## config.mk

```make
export PLATFORM = asap7
export DESIGN_NAME = mem_port_arbiter
export DESIGN_NICKNAME = d
export VERILOG_FILES = /design/src/rtl/mem_port_arbiter.sv
export SDC_FILE = /design/constraint.sdc
export NUM_CORES = 1
export LEC_CHECK = 0
export ABC_AREA = 1
export BUFFER_PORTS_ARGS = -buffer_cell BUFx2_ASAP7_75t_R
export CAP_MARGIN = 20
export CORE_MARGIN = 1
export CORE_UTILIZATION = 30
export CORNER = TC
export DETAILED_ROUTE_END_ITERATION = 16
export PLACE_DENSITY = 0.83
export SYNTH_ARGS = -nofsm -noshare
export SYNTH_HDL_FRONTEND = slang
export SYNTH_SLANG_ARGS = --single-unit
```

## constraint.sdc

```tcl
# times in ps, capacitances in fF
create_clock -name clock -period 360 [get_ports clock]
set_clock_uncertainty 10 [all_clocks]
set_input_delay 72 -clock clock [delete_from_list [all_inputs] [get_ports clock]]
set_output_delay 72 -clock clock [all_outputs]
set_load 0.5 [all_outputs]
```

## src/rtl/mem_port_arbiter.sv

```systemverilog
// mem_port_arbiter
//
// Shares one single-port unified memory between the instruction-fetch
// stage (IF) and the load/store path of the memory stage (LS). Only one
// transaction is in flight at a time. LS normally wins, but IF is
// guaranteed a slot once LS has been granted STARVE_MAX times in a row
// while IF was waiting. Read data is steered back to whichever stage
// issued the read.
//
// Ports
//   clock, reset            : single clock, synchronous active-high reset
//   if_req / if_addr        : fetch read request (held until granted)
//   if_gnt                  : fetch request accepted this cycle
//   if_rvalid / if_rdata    : fetch read response
//   ls_req / ls_we / ls_be  : load/store request, store flag, byte enables
//   ls_addr / ls_wdata      : load/store address and store data
//   ls_gnt                  : load/store request accepted this cycle
//   ls_rvalid / ls_rdata    : load response
//   mem_req .. mem_wdata    : request channel towards the memory
//   mem_gnt                 : memory accepts the current request
//   mem_rvalid / mem_rdata  : read response from the memory
//   busy                    : a read is outstanding
//   resp_err                : sticky, a response arrived with no read outstanding

module mem_port_arbiter #(
   parameter int STARVE_MAX = 4,
   parameter int AW         = 32,
   parameter int DW         = 32
) (
   input  logic              clock,
   input  logic              reset,

   input  logic              if_req,
   input  logic [AW-1:0]     if_addr,
   output logic              if_gnt,
   output logic              if_rvalid,
   output logic [DW-1:0]     if_rdata,

   input  logic              ls_req,
   input  logic              ls_we,
   input  logic [DW/8-1:0]   ls_be,
   input  logic [AW-1:0]     ls_addr,
   input  logic [DW-1:0]     ls_wdata,
   output logic              ls_gnt,
   output logic              ls_rvalid,
   output logic [DW-1:0]     ls_rdata,

   output logic              mem_req,
   output logic              mem_we,
   output logic [DW/8-1:0]   mem_be,
   output logic [AW-1:0]     mem_addr,
   output logic [DW-1:0]     mem_wdata,
   input  logic              mem_gnt,
   input  logic              mem_rvalid,
   input  logic [DW-1:0]     mem_rdata,

   output logic              busy,
   output logic              resp_err
);

   localparam int BW = DW / 8;
   localparam int CW = $clog2(STARVE_MAX + 1);
   localparam logic [CW-1:0] STARVE_LIM = CW'(STARVE_MAX);

   typedef enum logic [1:0] {
      IDLE    = 2'd0,
      WAIT_IF = 2'd1,
      WAIT_LS = 2'd2
   } state_t;

   state_t          state_q, state_d;
   logic [CW-1:0]   starve_cnt_q, starve_cnt_d;
   logic            resp_err_q, resp_err_d;

   logic            sel_if;
   logic            sel_ls;

   // Requester selection. Only an idle port may start a new transaction.
   // LS wins a tie unless IF has already been passed over STARVE_MAX
   // times, in which case IF takes this slot.
   always_comb begin
      sel_if = 1'b0;
      sel_ls = 1'b0;
      if (state_q == IDLE) begin
         if (if_req && (!ls_req || (starve_cnt_q == STARVE_LIM))) begin
            sel_if = 1'b1;
         end else if (ls_req) begin
            sel_ls = 1'b1;
         end
      end
   end

   // Memory request channel. A fetch is always a full-word read, so the
   // write-side fields are fixed for IF. With nothing selected every field
   // is held at zero so the bus stays quiet.
   always_comb begin
      mem_req   = 1'b0;
      mem_we    = 1'b0;
      mem_be    = '0;
      mem_addr  = '0;
      mem_wdata = '0;
      if (sel_if) begin
         mem_req   = 1'b1;
         mem_we    = 1'b0;
         mem_be    = {BW{1'b1}};
         mem_addr  = if_addr;
         mem_wdata = '0;
      end else if (sel_ls) begin
         mem_req   = 1'b1;
         mem_we    = ls_we;
         mem_be    = ls_be;
         mem_addr  = ls_addr;
         mem_wdata = ls_wdata;
      end
   end

   // Grants and response steering. The grant is the memory's accept
   // qualified by the selection; the response goes only to the stage that
   // owns the outstanding read, and read data is zeroed when not valid.
   always_comb begin
      if_gnt    = sel_if & mem_gnt;
      ls_gnt    = sel_ls & mem_gnt;
      if_rvalid = (state_q == WAIT_IF) & mem_rvalid;
      ls_rvalid = (state_q == WAIT_LS) & mem_rvalid;
      if_rdata  = if_rvalid ? mem_rdata : '0;
      ls_rdata  = ls_rvalid ? mem_rdata : '0;
   end

   // Next-state logic. A store is fire-and-forget, so only reads leave
   // IDLE; a response always returns the port to IDLE, which gives the
   // one-cycle bubble between a read response and the next request.
   always_comb begin
      state_d = state_q;
      unique case (state_q)
         IDLE: begin
            if (if_gnt) begin
               state_d = WAIT_IF;
            end else if (ls_gnt && !ls_we) begin
               state_d = WAIT_LS;
            end
         end
         WAIT_IF, WAIT_LS: begin
            if (mem_rvalid) begin
               state_d = IDLE;
            end
         end
         default: state_d = IDLE;
      endcase
   end

   // Starvation counter: counts LS acceptances that happened while IF was
   // waiting. Any cycle without a fetch request, or an IF acceptance,
   // starts the count over. It saturates so it can never wrap back below
   // the limit.
   always_comb begin
      starve_cnt_d = starve_cnt_q;
      if (!if_req || if_gnt) begin
         starve_cnt_d = '0;
      end else if (ls_gnt && (starve_cnt_q != STARVE_LIM)) begin
         starve_cnt_d = starve_cnt_q + CW'(1);
      end
   end

   // A response with no read outstanding means the memory and this block
   // disagree (for example after a reset mid-read). It is dropped and
   // remembered until the next reset.
   always_comb begin
      resp_err_d = resp_err_q | ((state_q == IDLE) & mem_rvalid);
   end

   // State registers with synchronous reset.
   always_ff @(posedge clock) begin
      if (reset) begin
         state_q      <= IDLE;
         starve_cnt_q <= '0;
         resp_err_q   <= 1'b0;
      end else begin
         state_q      <= state_d;
         starve_cnt_q <= starve_cnt_d;
         resp_err_q   <= resp_err_d;
      end
   end

   assign busy     = (state_q != IDLE);
   assign resp_err = resp_err_q;

endmodule

```

==> results.ini, run 1 <==
[floorplanning]
rows=30
start_util=0.3090
die-area_um2=105.6
die_w_um=10.28
pin_count=279
core_area_um2=66.48
dieHeight_um=10.28

[placed_design]
globalplace.congestion=0.6109
dpl.hpwl_um=907
pre_cts_ws_ps=21.92
io_buffers=278
place_area_um2=41.45

[power]
leakage_nw=48.07
peakVddDrop_mv=0.7520
p_per_area_mw_per_mm2=3146

[critical_path]
path_cells=NAND2x2 > OAI21x1 > NAND2x2 > NOR2x2 > BUFx4f > AO32x1 > BUFx2
crit_top_cell=NAND2x2
crit_family=simple AND/OR/NAND/NOR gates
arrival_ps=272
required_ps=278
critPathBufInv=2
critPathSlowestCell=DFFHQNx1
setup.worst_path.class=register to output port
endpoint_kind=output port
crit_path_start_kind=register
cpPeakStageDelay_ps=64
critPathMaxFanout=9

[clock_network]
cts_max_level=1
cts_tree=done
clk_latency_ps=36
cts.clk_slew.worst_paths_ps=12
cts_made_buffers=3
cts_buffer_depth=2
numClockSinks=6
ctsHoldBuffers=0
cts_root_buffer=BUFx2

[route]
drc_errors=0
drt_first_pass_iters=4
postRouteAntennaNets=0
first_iter_violations=118
drt_wl_total_um=1074
wl_per_cell_um=1.989
vias_per_cell=6.046
vias=3265

[logic_synthesis]
ys_seq_area_frac=0.08517
ys_ff_latch=6
syn_inst=202
synth_area_um2=20.54
syn-num-nets=341
syn_area_per_cell_um2=0.1017
synth_warnings=1
netlist-cell-type-count=24

[global_route]
grt_max_degree=37
grt_pass1_vias=3121
m3_usage=0.1854
grt_util_m2=0.2176
gr-total-overflow=0
grt_pass1_wl_um=1552
gr-max-usage-layer=M2
use_m4=0.06924
grt_use_total=0.1115

[timing]
finalSetupTns_ps=0
tightest_slew_ps=81.85
setup_ws_ps=6.475
clock.fmax_ghz=2.829
fin_crit_sh=0.9820
finalSetupViolCount=0
hold_viol_final=0
fin_crit_ps=353.5
whs_ps=38.33
maxSlewHeadroom=0.7442
slew_viol_final=0

[job]
cap_violations=0

[final_layout]
drive_above_1_share=0.8563
area_growth_pct=109.3
finish.utilization=0.6467
final_nets=621
fin_area_um2=43.00
antenna_cells=0

[outcome]
outcome=completed

[hold_path]
hold_path.class=input port to register

## through the flow
step	total power [mW]	instances
2_1_floorplan	0.06298	202
3_3_place_gp	0.1157	525
3_5_place_dp	0.1166	525
4_1_cts	0.1325	529
5_1_grt	0.1405	540
6_report	0.1353	540
## synthesized netlist by cell type (all sizes together)
cell type	n	area [um^2]
AOI21	5	0.5832
MAJ	1	0.1312
AOI211	1	0.1750
XNOR2	1	0.1604
AND3	3	0.3791
AO21	8	0.6998
OR2	1	0.08748
BUF	20	1.604
XOR2	2	0.3353
NAND3	3	0.6124
AND2	100	8.748
DFFHQN	6	1.750
INV	9	0.4082
NOR2	3	0.3208
AO32	32	3.732
NAND2	6	0.6998
OAI21	1	0.1166
## cells by family (layout without fill, tap and decap cells)
logic type | after synthesis | count (layout) | share of synthesized area
flip-flops | 6 | 6 | 0.08517
XOR/XNOR | 3 | 3 | 0.02413
AO/OA/AOI/OAI | 47 | 47 | 0.2583
AND/OR/NAND/NOR | 116 | 118 | 0.5280
adder cells (fa/ha/maj) | 1 | 1 | 0.006388
buffers and inverters | 29 | 305 | 0.09794
## placed cells by master (no fill, tap or decap), types with 2 or more instances in the layout
cell type / n
BUFx4f: 2
INVx2: 2
NAND2x2: 3
DFFHQNx1: 5
NOR2x1: 2
NOR2x2: 3
AND3x1: 2
NAND2x1: 3
AND2x2: 100
BUFx2: 281
AO32x1: 32
NAND3x1: 2
BUFx6f: 2
AOI21x1: 5
BUFx3: 10
AO21x1: 8
INVx1: 7
## registers in the layout, indices dropped and copies added (netlist names)
register	cells
state_q	2
starve_cnt_q	3
resp_err	1
## final cells by class
type                    count  area, um^2
well taps                  60       1.750
clock buffers               3      0.2187
flip-flops and latches      6       1.764
fillers                   412       23.49
multi-input cells         169       17.07
inverters                   9      0.4228
repair buffers            293       21.77
## power by group
part | switching [mW] | total [mW] | internal (mW) | leakage (nW)
Combinational | 0.0380 | 0.0985 | 0.0605 | 46.5
Clock | 0.00682 | 0.0152 | 0.00843 | 0.205
Sequential | 0.000539 | 0.0215 | 0.0210 | 1.38
Total | 0.0453 | 0.135 | 0.0899 | 48.1
## layer usage
| metal | part of all wire | up-vias | routed length [um] |
|---|---|---|---|
| M5 | 0.13 | 0 | 142 |
| M2 | 0.32 | 1472 | 345 |
| M1 | - | 1251 | - |
| M7 | 0 | - | 0 |
| M3 | 0.39 | 365 | 420 |
| M6 | 0 | 0 | 0 |
| M4 | 0.15 | 177 | 166 |
## what timing repair did
action,4_1_cts,5_1_grt
pin swaps,0,4
endpoints found under the setup margin,38,61
cloned,1,1
setup buffers,0,10
resized for setup,2,4
## final timing paths
check / slack, ps / depth (start not counted) / to / startpoint
worst min register to register: 56 / 1 / state_q[1]$_SDFFE_PP0P_ / state_q[1]$_SDFFE_PP0P_
worst max register to register: 84 / 7 / starve_cnt_q[0]$_SDFFE_PP0P_ / state_q[1]$_SDFFE_PP0P_
worst max-delay path: 6 / 7 / mem_addr[20] / starve_cnt_q[1]$_SDFFE_PP0P_
worst min-delay path: 38 / 2 / state_q[0]$_SDFFE_PP0P_ / reset
Note: power is estimated with default switching activity, not from simulation.
==> run 2: changes to the inputs <==
CORE_UTILIZATION = 27   (was 30)
CTS_BUF_LIST = BUFx8_ASAP7_75t_R   (was unset)
PLACE_DENSITY = 0.79   (was 0.83)
clock period = 310 ps   (was 360 ps; I/O delays follow)
==> run 2 against run 1 <==
  * The flow now finishes with violations (setup timing)
  * Die area is 8.9% higher
  * Global-route usage decreased by 0.56 points
  * Total power increased by 43%
  * Combinational power increased by 28%
  * Largest cell class unchanged
  * Register-to-register slack lost 52 ps
  * Critical endpoint is now mem_addr[21]
  * First-iteration DRC count fell by 42%
  * Worst setup slack got worse by 32 ps
  * Sequential power up 15%
==> results.ini, run 2 (synthesis results as in run 1) <==
[timing]
slew_viol_final=0  ; unchanged
finalSetupViolCount=72  ; +72
setup_ws_ps=-25.89  ; -32.37 ps
clock.fmax_ghz=2.977
maxSlewHeadroom=0.8343  ; +0.09011
tightest_slew_ps=53.01  ; -28.84 ps
fin_crit_sh=1.084
hold_viol_final=0  ; unchanged
rsz0062_at_grt=yes
fin_crit_ps=335.9

[final_layout]
antenna_cells=0  ; unchanged
drive_above_1_share=0.8569  ; about the same
final_cell_mix=BUFx2 (252), AND2x2 (99), BUFx3 (35), AO32x1 (32), BUFx6f (10)
n_fill_cell=447  ; +8.5%
final_nets=630  ; +1.4%
top_register=starve_cnt_q
layoutNonFillerInstCount=553  ; +2.4%
fin_area_um2=45.42  ; +5.6%
finish.utilization=0.6046  ; -0.04209
area_growth_pct=121.1
layout_commonest_cell=BUFx2
largest_reg_flops=3  ; unchanged

[clock_network]
cts.clk_slew.worst_paths_ps=10  ; -3 ps
clk_latency_ps=41  ; +5 ps
cts_made_buffers=3  ; unchanged
cts_buffer_depth=2  ; unchanged
cts_max_level=1  ; unchanged
cts_tree=done
numClockSinks=6  ; unchanged
cts_root_buffer=BUFx8

[critical_path]
crit_path_start_kind=register
r2r_slack_ps=32  ; -52 ps
critPathMaxFanout=5  ; -4
crit_top_cell=NAND2x2
cpPeakStageDelay_ps=59  ; -5 ps
arrival_ps=264  ; -8 ps
path_cells=NAND2x2 > OAI21x1 > NAND2x2 > BUFx6f > NOR2x2 > AO32x1 > BUFx3
setup.worst_path.class=register to output port
critPathSlowestCell=DFFHQNx1
required_ps=238  ; -40 ps
endpoint_kind=output port

[power]
finalPower_uw=193.8  ; +43%
power_frac_clock=0.219  ; +0.106
comb_power_share=0.652  ; -0.076
peakVddDrop_mv=1.756  ; +130%
leakage_nw=52.50  ; +9.2%
swShare=0.2968  ; -0.03841
p_per_area_mw_per_mm2=4268  ; +36%
intPower_uw=136.2  ; +52%
p_seq_frac=0.128  ; -0.031
p_switching_uw=57.52  ; +27%

[global_route]
gr-total-overflow=0  ; unchanged
grt_use_total=0.1059  ; -0.005597
grt_pass1_vias=3314  ; +6.2%
grt_max_degree=38  ; +2.7%
grt_pass1_wl_um=1567  ; +0.97%

[hold_path]
hold_path.class=input port to register

[floorplanning]
pin_count=279  ; unchanged
core_area_um2=75.12  ; +13%
rows=32  ; +6.7%
dieHeight_um=10.72  ; +4.4%
die-area_um2=115.0  ; +8.9%
start_util=0.2735  ; -0.03550
die_w_um=10.72  ; +4.4%

[route]
vias=3297  ; +0.98%
drt_first_pass_iters=3  ; -1
drt_wl_total_um=1099  ; +2.3%
drc_errors=0  ; unchanged
wl_per_cell_um=1.987  ; about the same
postRouteAntennaNets=0  ; unchanged
vias_per_cell=5.962  ; -1.4%
wl_m3_um=446  ; +6.2%
first_iter_violations=68  ; -42%
m2_length_um=332  ; -3.8%
route.m4.wl_um=185  ; +11%

[placed_design]
pre_cts_ws_ps=-1.791  ; -23.71 ps
place_area_um2=41.92  ; +1.1%
dp_cells=531  ; +1.1%
dpl.hpwl_um=890.9  ; -1.8%
globalplace.congestion=0.5712  ; -6.5%
io_buffers=278  ; unchanged

[outcome]
outcome=complete, but fails checks
violations=setup timing

[job]
cap_violations=0  ; unchanged

[run 2: what timing repair did]
| item | CTS | global route |
|---|---|---|
| setup endpoints to repair | 72 | 119 |
| setup buffers | 10 | 2 |
| pin swaps | 17 | 2 |
| resized for setup | 41 | 8 |
| cloned | 6 | 1 |
| hold buffers | 0 | 0 |
[run 2: power by group through the flow]
stage	clock network [mW]	registers, mW	logic [mW]
floorplan	0	0.0255	0.0476
global placement	0	0.0254	0.110
detailed placement	0	0.0255	0.111
CTS	0.0425	0.0249	0.125
global route	0.0435	0.0249	0.132
finish	0.0425	0.0248	0.126
[run 2: worst max-delay path: cells and delay by family (launching register included)]
kind / cells / cell delay [ps]
buffers and inverters: 2 / 44
AOI/OAI and AO/OA: 2 / 55
DFF: 1 / 59
and+or+nand+nor: 3 / 64
[run 2: final timing paths]
path / from / to / depth (start not counted)
min reg2reg: starve_cnt_q[2]$_SDFFE_PP0P_ / starve_cnt_q[2]$_SDFFE_PP0P_ / 2
max reg2reg: starve_cnt_q[1]$_SDFFE_PP0P_ / starve_cnt_q[0]$_SDFFE_PP0P_ / 9
min: reset / state_q[0]$_SDFFE_PP0P_ / 2
max: starve_cnt_q[0]$_SDFFE_PP0P_ / mem_addr[21] / 7
[run 2: metal layers]
metal  part of all wire  track usage
M7                    0            0
M6                    0            0
M5                 0.12      0.06302
M4                 0.17      0.05878
M3                 0.41       0.1915
M2                 0.30       0.2113
[run 2: layout make-up]
cell class / count / area, um^2 / share of cell area
repair buffers: 300 / 23.42 / 0.5156
multi-input cells: 171 / 17.44 / 0.3839
well taps: 64 / 1.866 / 0.04109
flip-flops and latches: 6 / 1.750 / 0.03852
clock buffers: 3 / 0.5249 / 0.01156
inverters: 9 / 0.4228 / 0.009310
[run 2: per-stage QoR]
stage	hold WS, ps	setup TNS, ps
after floorplan	46.71	0
after global placement	54.75	-0.1212
after detailed placement	58.04	-23.82
after CTS	24.76	-1337
after global routing	25.88	-1936
final	24.22	-1410
